**src/rtl/shift_sequencer_pkg.sv**
```systemverilog
// shift_seq_pkg: op/state encodings and width defaults shared by the shift sequencer slice
package shift_seq_pkg;
    localparam int DATA_W = 16;
    localparam int CNT_W  = 4;

    localparam logic [1:0] OP_ROTL = 2'b00;
    localparam logic [1:0] OP_SLL  = 2'b01;
    localparam logic [1:0] OP_SRA  = 2'b10;
    localparam logic [1:0] OP_SRL  = 2'b11;

    typedef enum logic [1:0] {
        ST_IDLE  = 2'd0,
        ST_SHIFT = 2'd1,
        ST_DONE  = 2'd2
    } state_t;
endpackage

```
**src/rtl/shift_sequencer_if.sv**
```systemverilog
// shift_sequencer_if: request/result valid-ready bus of the shift sequencer
interface shift_sequencer_if;
    import shift_seq_pkg::*;

    logic              req_valid;
    logic              req_ready;
    logic [DATA_W-1:0] req_data;
    logic [1:0]        req_op;
    logic [CNT_W-1:0]  req_cnt;
    logic              res_valid;
    logic              res_ready;
    logic [DATA_W-1:0] res_data;
    logic              busy;

    modport master (
        output req_valid, req_data, req_op, req_cnt, res_ready,
        input  req_ready, res_valid, res_data, busy
    );

    modport slave (
        input  req_valid, req_data, req_op, req_cnt, res_ready,
        output req_ready, res_valid, res_data, busy
    );
endinterface

```
**src/rtl/shift_sequencer_shifter_1.sv**
```systemverilog
// shifter_1: single-step 16-bit rotl/sll/sra/srl; passes the operand through when sh=0
module shifter_1
    import shift_seq_pkg::*;
(
    input  logic [DATA_W-1:0] in,
    input  logic [1:0]        op,
    input  logic              sh,
    output logic [DATA_W-1:0] out
);
    // one-bit step selected by op
    always_comb
        out = !sh            ? in :
              op == OP_ROTL  ? {in[DATA_W-2:0], in[DATA_W-1]} :
              op == OP_SLL   ? {in[DATA_W-2:0], 1'b0} :
              op == OP_SRA   ? {in[DATA_W-1], in[DATA_W-1:1]} :
                               {1'b0, in[DATA_W-1:1]};
endmodule

```
**src/rtl/shift_sequencer.sv**
```systemverilog
// shift_sequencer: multi-cycle shifter iterating shifter_1 once per cycle; abort port with SHIFT_SEQ_ABORT_EN
module shift_sequencer
    import shift_seq_pkg::*;
(
    input  logic clk,
    input  logic rst_n,
`ifdef SHIFT_SEQ_ABORT_EN
    input  logic abort,
`endif
    shift_sequencer_if.slave bus
);
    state_t            state_q, state_d;
    logic [DATA_W-1:0] data_r, data_d, sh_out;
    logic [1:0]        op_r, op_d;
    logic [CNT_W-1:0]  rem, rem_d;
    logic              kill;

`ifdef SHIFT_SEQ_ABORT_EN
    assign kill = abort;
`else
    assign kill = 1'b0;
`endif

    shifter_1 u_sh (
        .in  (data_r),
        .op  (op_r),
        .sh  (1'b1),
        .out (sh_out)
    );

    // state and operand registers
    always_ff @(posedge clk or negedge rst_n) begin
        if (!rst_n) begin
            state_q <= ST_IDLE;
            data_r  <= '0;
            op_r    <= OP_ROTL;
            rem     <= '0;
        end else begin
            state_q <= state_d;
            data_r  <= data_d;
            op_r    <= op_d;
            rem     <= rem_d;
        end
    end

    // next state: load in IDLE, step in SHIFT, hold in DONE until taken; abort wins outside IDLE
    always_comb begin
        state_d = state_q;
        data_d  = data_r;
        op_d    = op_r;
        rem_d   = rem;
        case (state_q)
            ST_IDLE: if (bus.req_valid) begin
                data_d  = bus.req_data;
                op_d    = bus.req_op;
                rem_d   = bus.req_cnt;
                state_d = bus.req_cnt == '0 ? ST_DONE : ST_SHIFT;
            end
            ST_SHIFT: begin
                data_d  = sh_out;
                rem_d   = rem - CNT_W'(1);
                state_d = rem == CNT_W'(1) ? ST_DONE : ST_SHIFT;
            end
            ST_DONE: state_d = bus.res_ready ? ST_IDLE : ST_DONE;
            default: state_d = ST_IDLE;
        endcase
        if (kill && state_q != ST_IDLE) begin
            state_d = ST_IDLE;
            data_d  = data_r;
            rem_d   = rem;
        end
    end

    assign bus.req_ready = state_q == ST_IDLE;
    assign bus.res_valid = state_q == ST_DONE;
    assign bus.busy      = state_q != ST_IDLE;
    assign bus.res_data  = data_r;
endmodule

```
**src/flat_wrapper.sv**
```systemverilog
// flat-port wrapper written by rule: the top's interface ports become plain ports
module shift_sequencer_flat import shift_seq_pkg::*;
  (clk, rst_n, bus_req_valid, bus_req_data, bus_req_op, bus_req_cnt, bus_res_ready, bus_req_ready, bus_res_valid, bus_res_data, bus_busy);
  shift_sequencer_if bus_i ();
  input  logic clk;
  input  logic rst_n;
  input wire logic [$bits(bus_i.req_valid)-1:0] bus_req_valid;
  input wire logic [$bits(bus_i.req_data)-1:0] bus_req_data;
  input wire logic [$bits(bus_i.req_op)-1:0] bus_req_op;
  input wire logic [$bits(bus_i.req_cnt)-1:0] bus_req_cnt;
  input wire logic [$bits(bus_i.res_ready)-1:0] bus_res_ready;
  output wire logic [$bits(bus_i.req_ready)-1:0] bus_req_ready;
  output wire logic [$bits(bus_i.res_valid)-1:0] bus_res_valid;
  output wire logic [$bits(bus_i.res_data)-1:0] bus_res_data;
  output wire logic [$bits(bus_i.busy)-1:0] bus_busy;
  assign bus_i.req_valid = bus_req_valid;
  assign bus_i.req_data = bus_req_data;
  assign bus_i.req_op = bus_req_op;
  assign bus_i.req_cnt = bus_req_cnt;
  assign bus_i.res_ready = bus_res_ready;
  assign bus_req_ready = bus_i.req_ready;
  assign bus_res_valid = bus_i.res_valid;
  assign bus_res_data = bus_i.res_data;
  assign bus_busy = bus_i.busy;
  shift_sequencer u_core (.clk(clk), .rst_n(rst_n), .bus(bus_i));
endmodule
```
**config.mk**
```make
export PLATFORM = asap7
export DESIGN_NAME = shift_sequencer_flat
export DESIGN_NICKNAME = d
export VERILOG_FILES = /design/src/rtl/shift_sequencer_pkg.sv /design/src/rtl/shift_sequencer_if.sv /design/src/rtl/shift_sequencer_shifter_1.sv /design/src/rtl/shift_sequencer.sv /design/src/flat_wrapper.sv
export SDC_FILE = /design/constraint.sdc
export NUM_CORES = 1
export LEC_CHECK = 0
export ABC_CLOCK_PERIOD_IN_PS = 340
export BUFFER_PORTS_ARGS = -buffer_cell BUFx2_ASAP7_75t_R
export CAP_MARGIN = 10
export CELL_PAD_IN_SITES_DETAIL_PLACEMENT = 2
export CELL_PAD_IN_SITES_GLOBAL_PLACEMENT = 2
export CORE_ASPECT_RATIO = 0.75
export CORE_UTILIZATION = 37
export CORNER = BC
export DETAILED_ROUTE_END_ITERATION = 16
export PLACE_DENSITY_LB_ADDON = 0.1
export SYNTH_ARGS = -nofsm -noshare
export SYNTH_HDL_FRONTEND = slang
export SYNTH_SLANG_ARGS = --single-unit
```
**constraint.sdc**
```tcl
# times in ps, capacitances in fF
create_clock -name clk -period 340 [get_ports clk]
set_input_delay 68 -clock clk [delete_from_list [all_inputs] [get_ports clk]]
set_output_delay 68 -clock clk [all_outputs]
set_load 2 [all_outputs]
```
Yosys cells after proc, flatten, opt, wreduce, memory -nomap -nowiden
Index checks and enable logic that the tools add are counted.
- input port bits: 26
- register bits after elaboration: 24
- output and inout port bits: 19
- word-level logic and storage cells: 33
- add/subtract/negate cells: 1
- equal/unequal tests: 7
- mux-type cells: 12
- reduce and logical (&&, ||, !) cells: 8
- operators with widths (cell ; count):
    2-to-1 mux 16 bit ; 4
    case mux 16 bit (2 select lines) ; 1
    2-to-1 mux 2 bit ; 4
    case mux 4 bit (2 select lines) ; 1
    case mux 2 bit (3 select lines) ; 1
    equality test 2 x 1 -> 1 bit, second input constant ; 2
    equality test 2 bit, second input constant ; 2
    equality test 4 x 1 -> 1 bit, second input constant ; 1
    zero test 2 bit ; 2
    zero test 4 bit ; 1
    2-to-1 mux 4 bit ; 1
    != test 4 bit, second input constant ; 1
    AND reduction 2 bit ; 2
    nonzero test 2 bit ; 2
    subtractor 4 x 1 -> 4 bit, second input constant ; 1
    AND reduction 3 bit ; 1
    != test 2 bit, second input constant ; 1

Longest topological paths before layout
- depth after elaboration: 5
- gate-level depth with buffers: 6
- gate-level depth less buffers: 4

Cells and area by module
From an unflattened synthesis, not the netlist that was laid out.
- cells, all modules: 230
- area total of the unflattened synthesis: 27.512 um2
- modules (own cells, without submodules) (module ; sequential area each (um2) ; times used ; cells an instance ; area an instance (um2)):
    shift_sequencer ; 9.098 ; 1 ; 162 ; 21.068
    shifter_1 ; 0.000 ; 1 ; 68 ; 6.444

Least setup slack after synthesis
OpenSTA, ideal clock, no wires.
- kind: reg2out
- from: register u_core.state_q[0]
- to: output bus_res_valid
- slack: 167.5 ps
- path buffers: 1
- cell stages (with the launch flop): 3
- arrival time: 104.5 ps
- required time: 272.0 ps
- cells stage by stage: DFFASRHQNx1 > BUFx2 > AND2x2
- cells in the longest elaborated chain, start to end: 1
- ends and longest elaborated chain (element ; line ; text):
    from (decl) ; shift_sequencer.sv:12 ; state_t state_q, state_d;
    from (signal assigned) ; shift_sequencer.sv:39 ; state_q <= state_d;
    equality test 2 bit ; shift_sequencer.sv:75 ; assign bus.res_valid = state_q == ST_DONE;
    to (decl) ; flat_wrapper.sv:13 ; output wire logic [$bits(bus_i.res_valid)-1:0] bus_res_valid;
Every way passes these cells.

Worst setup path in the final report
- from: register u_core.state_q[0]
- to: output bus_busy
- cells in the longest elaborated chain, start to end: 1
- ends and longest elaborated chain (element ; line ; text):
    nonzero test 2 bit ; - ;
    to (decl) ; flat_wrapper.sv:15 ; output wire logic [$bits(bus_i.busy)-1:0] bus_busy;
Every way passes these cells.

==> impl_results.md <==
* Status: finished clean
* Static Leakage at ~12 nW
* Sink Count at 24
* Fin Hold WS at slightly below 40 ps
* Worst setup startpoint: u_core.state_q[0]
* Crit-path cells: AND2x4 > INVx1 > BUFx2
* Post-synthesis sequential area ratio at 41.5%
* Synth Instances at roughly 160
* Core ar. at ~57 sq um
* DIE AREA at approximately 94 sq um
* Slew Viols, Final at 0
* CTS resizes at 0
* Worst setup EP type: output port
* Num ports at between 40 and 50
* Levels on crit path at 3
* Crit-path max FO at 25
* 1st-iter DRT viols at 62
* Share of cells above drive strength 1 at roughly two fifths
* RSZ-0062 raised after global routing: no
* Buffers & Inverters on Critical Path at 2
* Mapped cell area at around 22 sq um
* Routed wire length at roughly 530 microns
* Pin count of the biggest net entering global routing at 26
* Crit path max-delay family: flip-flops
* Final Net Count at approximately 250
* Worst Skew at 3.00 ps
* Cts hold-fix bufs at 0
* Setup violators final at 0
* Peak supply drop at around 4.9 mV
* Setup TNS at 0 ps
* CP startpoint kind: flip-flop
* Avg Cell Area, Syn at between 0.1 and 0.15 sq um
* Final design utilization at between 40% and 50%
* Via Count at between 1500 and 2000
* Antenna cells at 0
* Tmin final at 260 ps
* Row cnt at 24
* Hold Path Class: in2async
* PortBufs at 44
* Drt pass-1 iters at 4
* CTS H-tree lvls at 1
* Unique masters post-synth at 27
* Critical path endpoint: bus_busy
* # Post-CTS Setup Buffers at 0
* Starting Density at a little under two fifths
* Power Dens Cells at a little over 30000 nW/um^2
* CTS tree: built
* R2r setup slk at about 120 ps
* Die W at approximately 11 microns
* Clock slew at reported path FFs at ~30 ps
* Crit path DAT at approximately 190 ps
* Slew @ Worst Pin at 133 ps
* #FFs+latches synth at 24
* Overall die height at 8.67 microns
* Hpwl dp at about 400 microns
* Max_slew headroom at 58.4%
* Layout area overhead at 21.8%
* Vias per inst at 6.56
* Final hold vios at 0
* Critical Path RT at about 270 ps
* Fmax at 3.85 GHz
* Final worst-path cycle share at ~76%
* Antenna viol nets, final at 0
* Reg2Reg Depth at 4
* First-pass GRT wire length at between 800 and 900 microns
* TritonCTS Buffers at 3
* Adder-Cell Fraction of Synth Area at 0%
* Pwr Total at 0.806 mW
* GRT Util Overall at a little under 7%
* Largest family of logic cells by synthesized area: compound AO/OA/AOI/OAI gates
* RR Startpoint: u_core.state_q[0]
* Vias in the first global route at between 1500 and 2000
* Max cap viols at 0
* Clock Tree Root: BUFx2
* Remaining Overflow, GRT at 0
* Max incr delay on CP at 99 ps
* Worst-Skew Late Latency at around 36 ps
* CP max stage cell: DFFASRHQNx1
* Routed len/inst at approximately 2 microns
* Yosys warnings at 1
* DRC at 0
* R2R Path End: u_core.bus.res_data[9]
* Compound-Gate Fraction of Synth Area at a little under a third
* Fraction of synthesized cell area in xor and xnor cells at 0%
* Critical path type: reg2out
* Simple-gate share of the synthesized area at 16.7%
* Longest Clk Path Bufs at 2
* Routability Congestion at slightly above 0.5
-- state kept, by name, indices dropped and copies added (netlist names) --
signal / cells
u_core.bus.res_data: 16
u_core.op_r: 2
u_core.rem: 4
u_core.state_q: 2
-- routing by layer --
layer	routed length, microns	global-route usage, %
M7	0	0
M6	0	0
M5	22	1.87
M4	37	2.30
M3	241	13.0
M2	230	16.5
-- power by group --
part | internal, mW | switching [mW] | total, mW
registers | 0.194 | 0.0701 | 0.264
clock network | 0.0122 | 0.0319 | 0.0441
logic | 0.274 | 0.225 | 0.498
-- stage by stage --
step	instance area (sq um)	cells	setup slack, ps
2_1_floorplan	22.9	182	168
3_5_place_dp	26.5	264	121
6_report	26.7	267	79.9
4_1_cts	26.7	267	78.4
5_1_grt	26.7	267	72.4
3_3_place_gp	26.5	264	125
-- placed cells by master (no fill, tap or decap), drive strengths merged --
master / instances
AO221: 15
AND4: 2
AO22: 1
OA222: 1
OAI21: 3
NAND2: 16
AND3: 8
INV: 25
TIEHI: 24
BUF: 48
AND2: 3
OAI22: 1
AO32: 2
AO21: 4
DFFASRHQN: 24
OA211: 1
OR4: 3
OR2: 2
NOR2: 5
OA21: 31
-- worst min-delay path by stage --
| stage | end | slack, ps | depth (start not counted) |
|---|---|---|---|
| after global placement | u_core.rem[1] | 46 | 1 |
| after global routing | u_core.bus.res_data[6] | 39 | 1 |
| after CTS | u_core.bus.res_data[6] | 39 | 1 |
| after floorplan | u_core.rem[1] | 43 | 1 |
| final | u_core.bus.res_data[6] | 38 | 1 |
| after detailed placement | u_core.rem[1] | 47 | 1 |
-- layout make-up --
| class | instances | area (sq um) |
|---|---|---|
| Fill cell | 385 | 30.7 |
| Multi-Input combinational cell | 98 | 10.5 |
| Sequential cell | 24 | 9.10 |
| Timing Repair Buffer | 45 | 3.30 |
| Tap cell | 48 | 1.40 |
| Inverter | 25 | 1.12 |
| Tie cell | 24 | 1.05 |
| Clock buffer | 3 | 0.219 |
-- synthesized netlist by cell type --
| cell type | count | area [sq um] |
|---|---|---|
| AND3x2 | 1 | 0.102 |
| NAND2x2 | 1 | 0.146 |
| AND3x1 | 7 | 0.612 |
| BUFx2 | 4 | 0.292 |
| NAND2x1 | 15 | 1.31 |
| OR2x2 | 2 | 0.175 |
| OR4x1 | 3 | 0.306 |
| AO32x1 | 2 | 0.233 |
| BUFx6f | 4 | 0.583 |
| INVx1 | 24 | 1.05 |
| AO221x1 | 14 | 2.04 |
| AO22x1 | 1 | 0.131 |
| DFFASRHQNx1 | 24 | 9.10 |
| OAI22x1 | 1 | 0.146 |
| AO221x2 | 1 | 0.160 |
| AND2x4 | 2 | 0.292 |
| AO21x1 | 4 | 0.350 |
| OA222x2 | 1 | 0.175 |
| OAI21x1 | 3 | 0.350 |
| OA211x2 | 1 | 0.117 |
| AND4x1 | 2 | 0.204 |
| OA21x2 | 31 | 3.16 |
| TIEHIx1 | 1 | 0.0437 |
| INVx3 | 1 | 0.0729 |
| AND2x2 | 1 | 0.0875 |
| BUFx3 | 3 | 0.262 |
| NOR2x1 | 5 | 0.437 |
-- kinds of logic after synthesis --
kind of cell	Yosys count
other	1
AOI/OAI and AO/OA	59
buffers and inverters	36
DFF	24
and+or+nand+nor	39
Power figures use the tool's default switching activity.
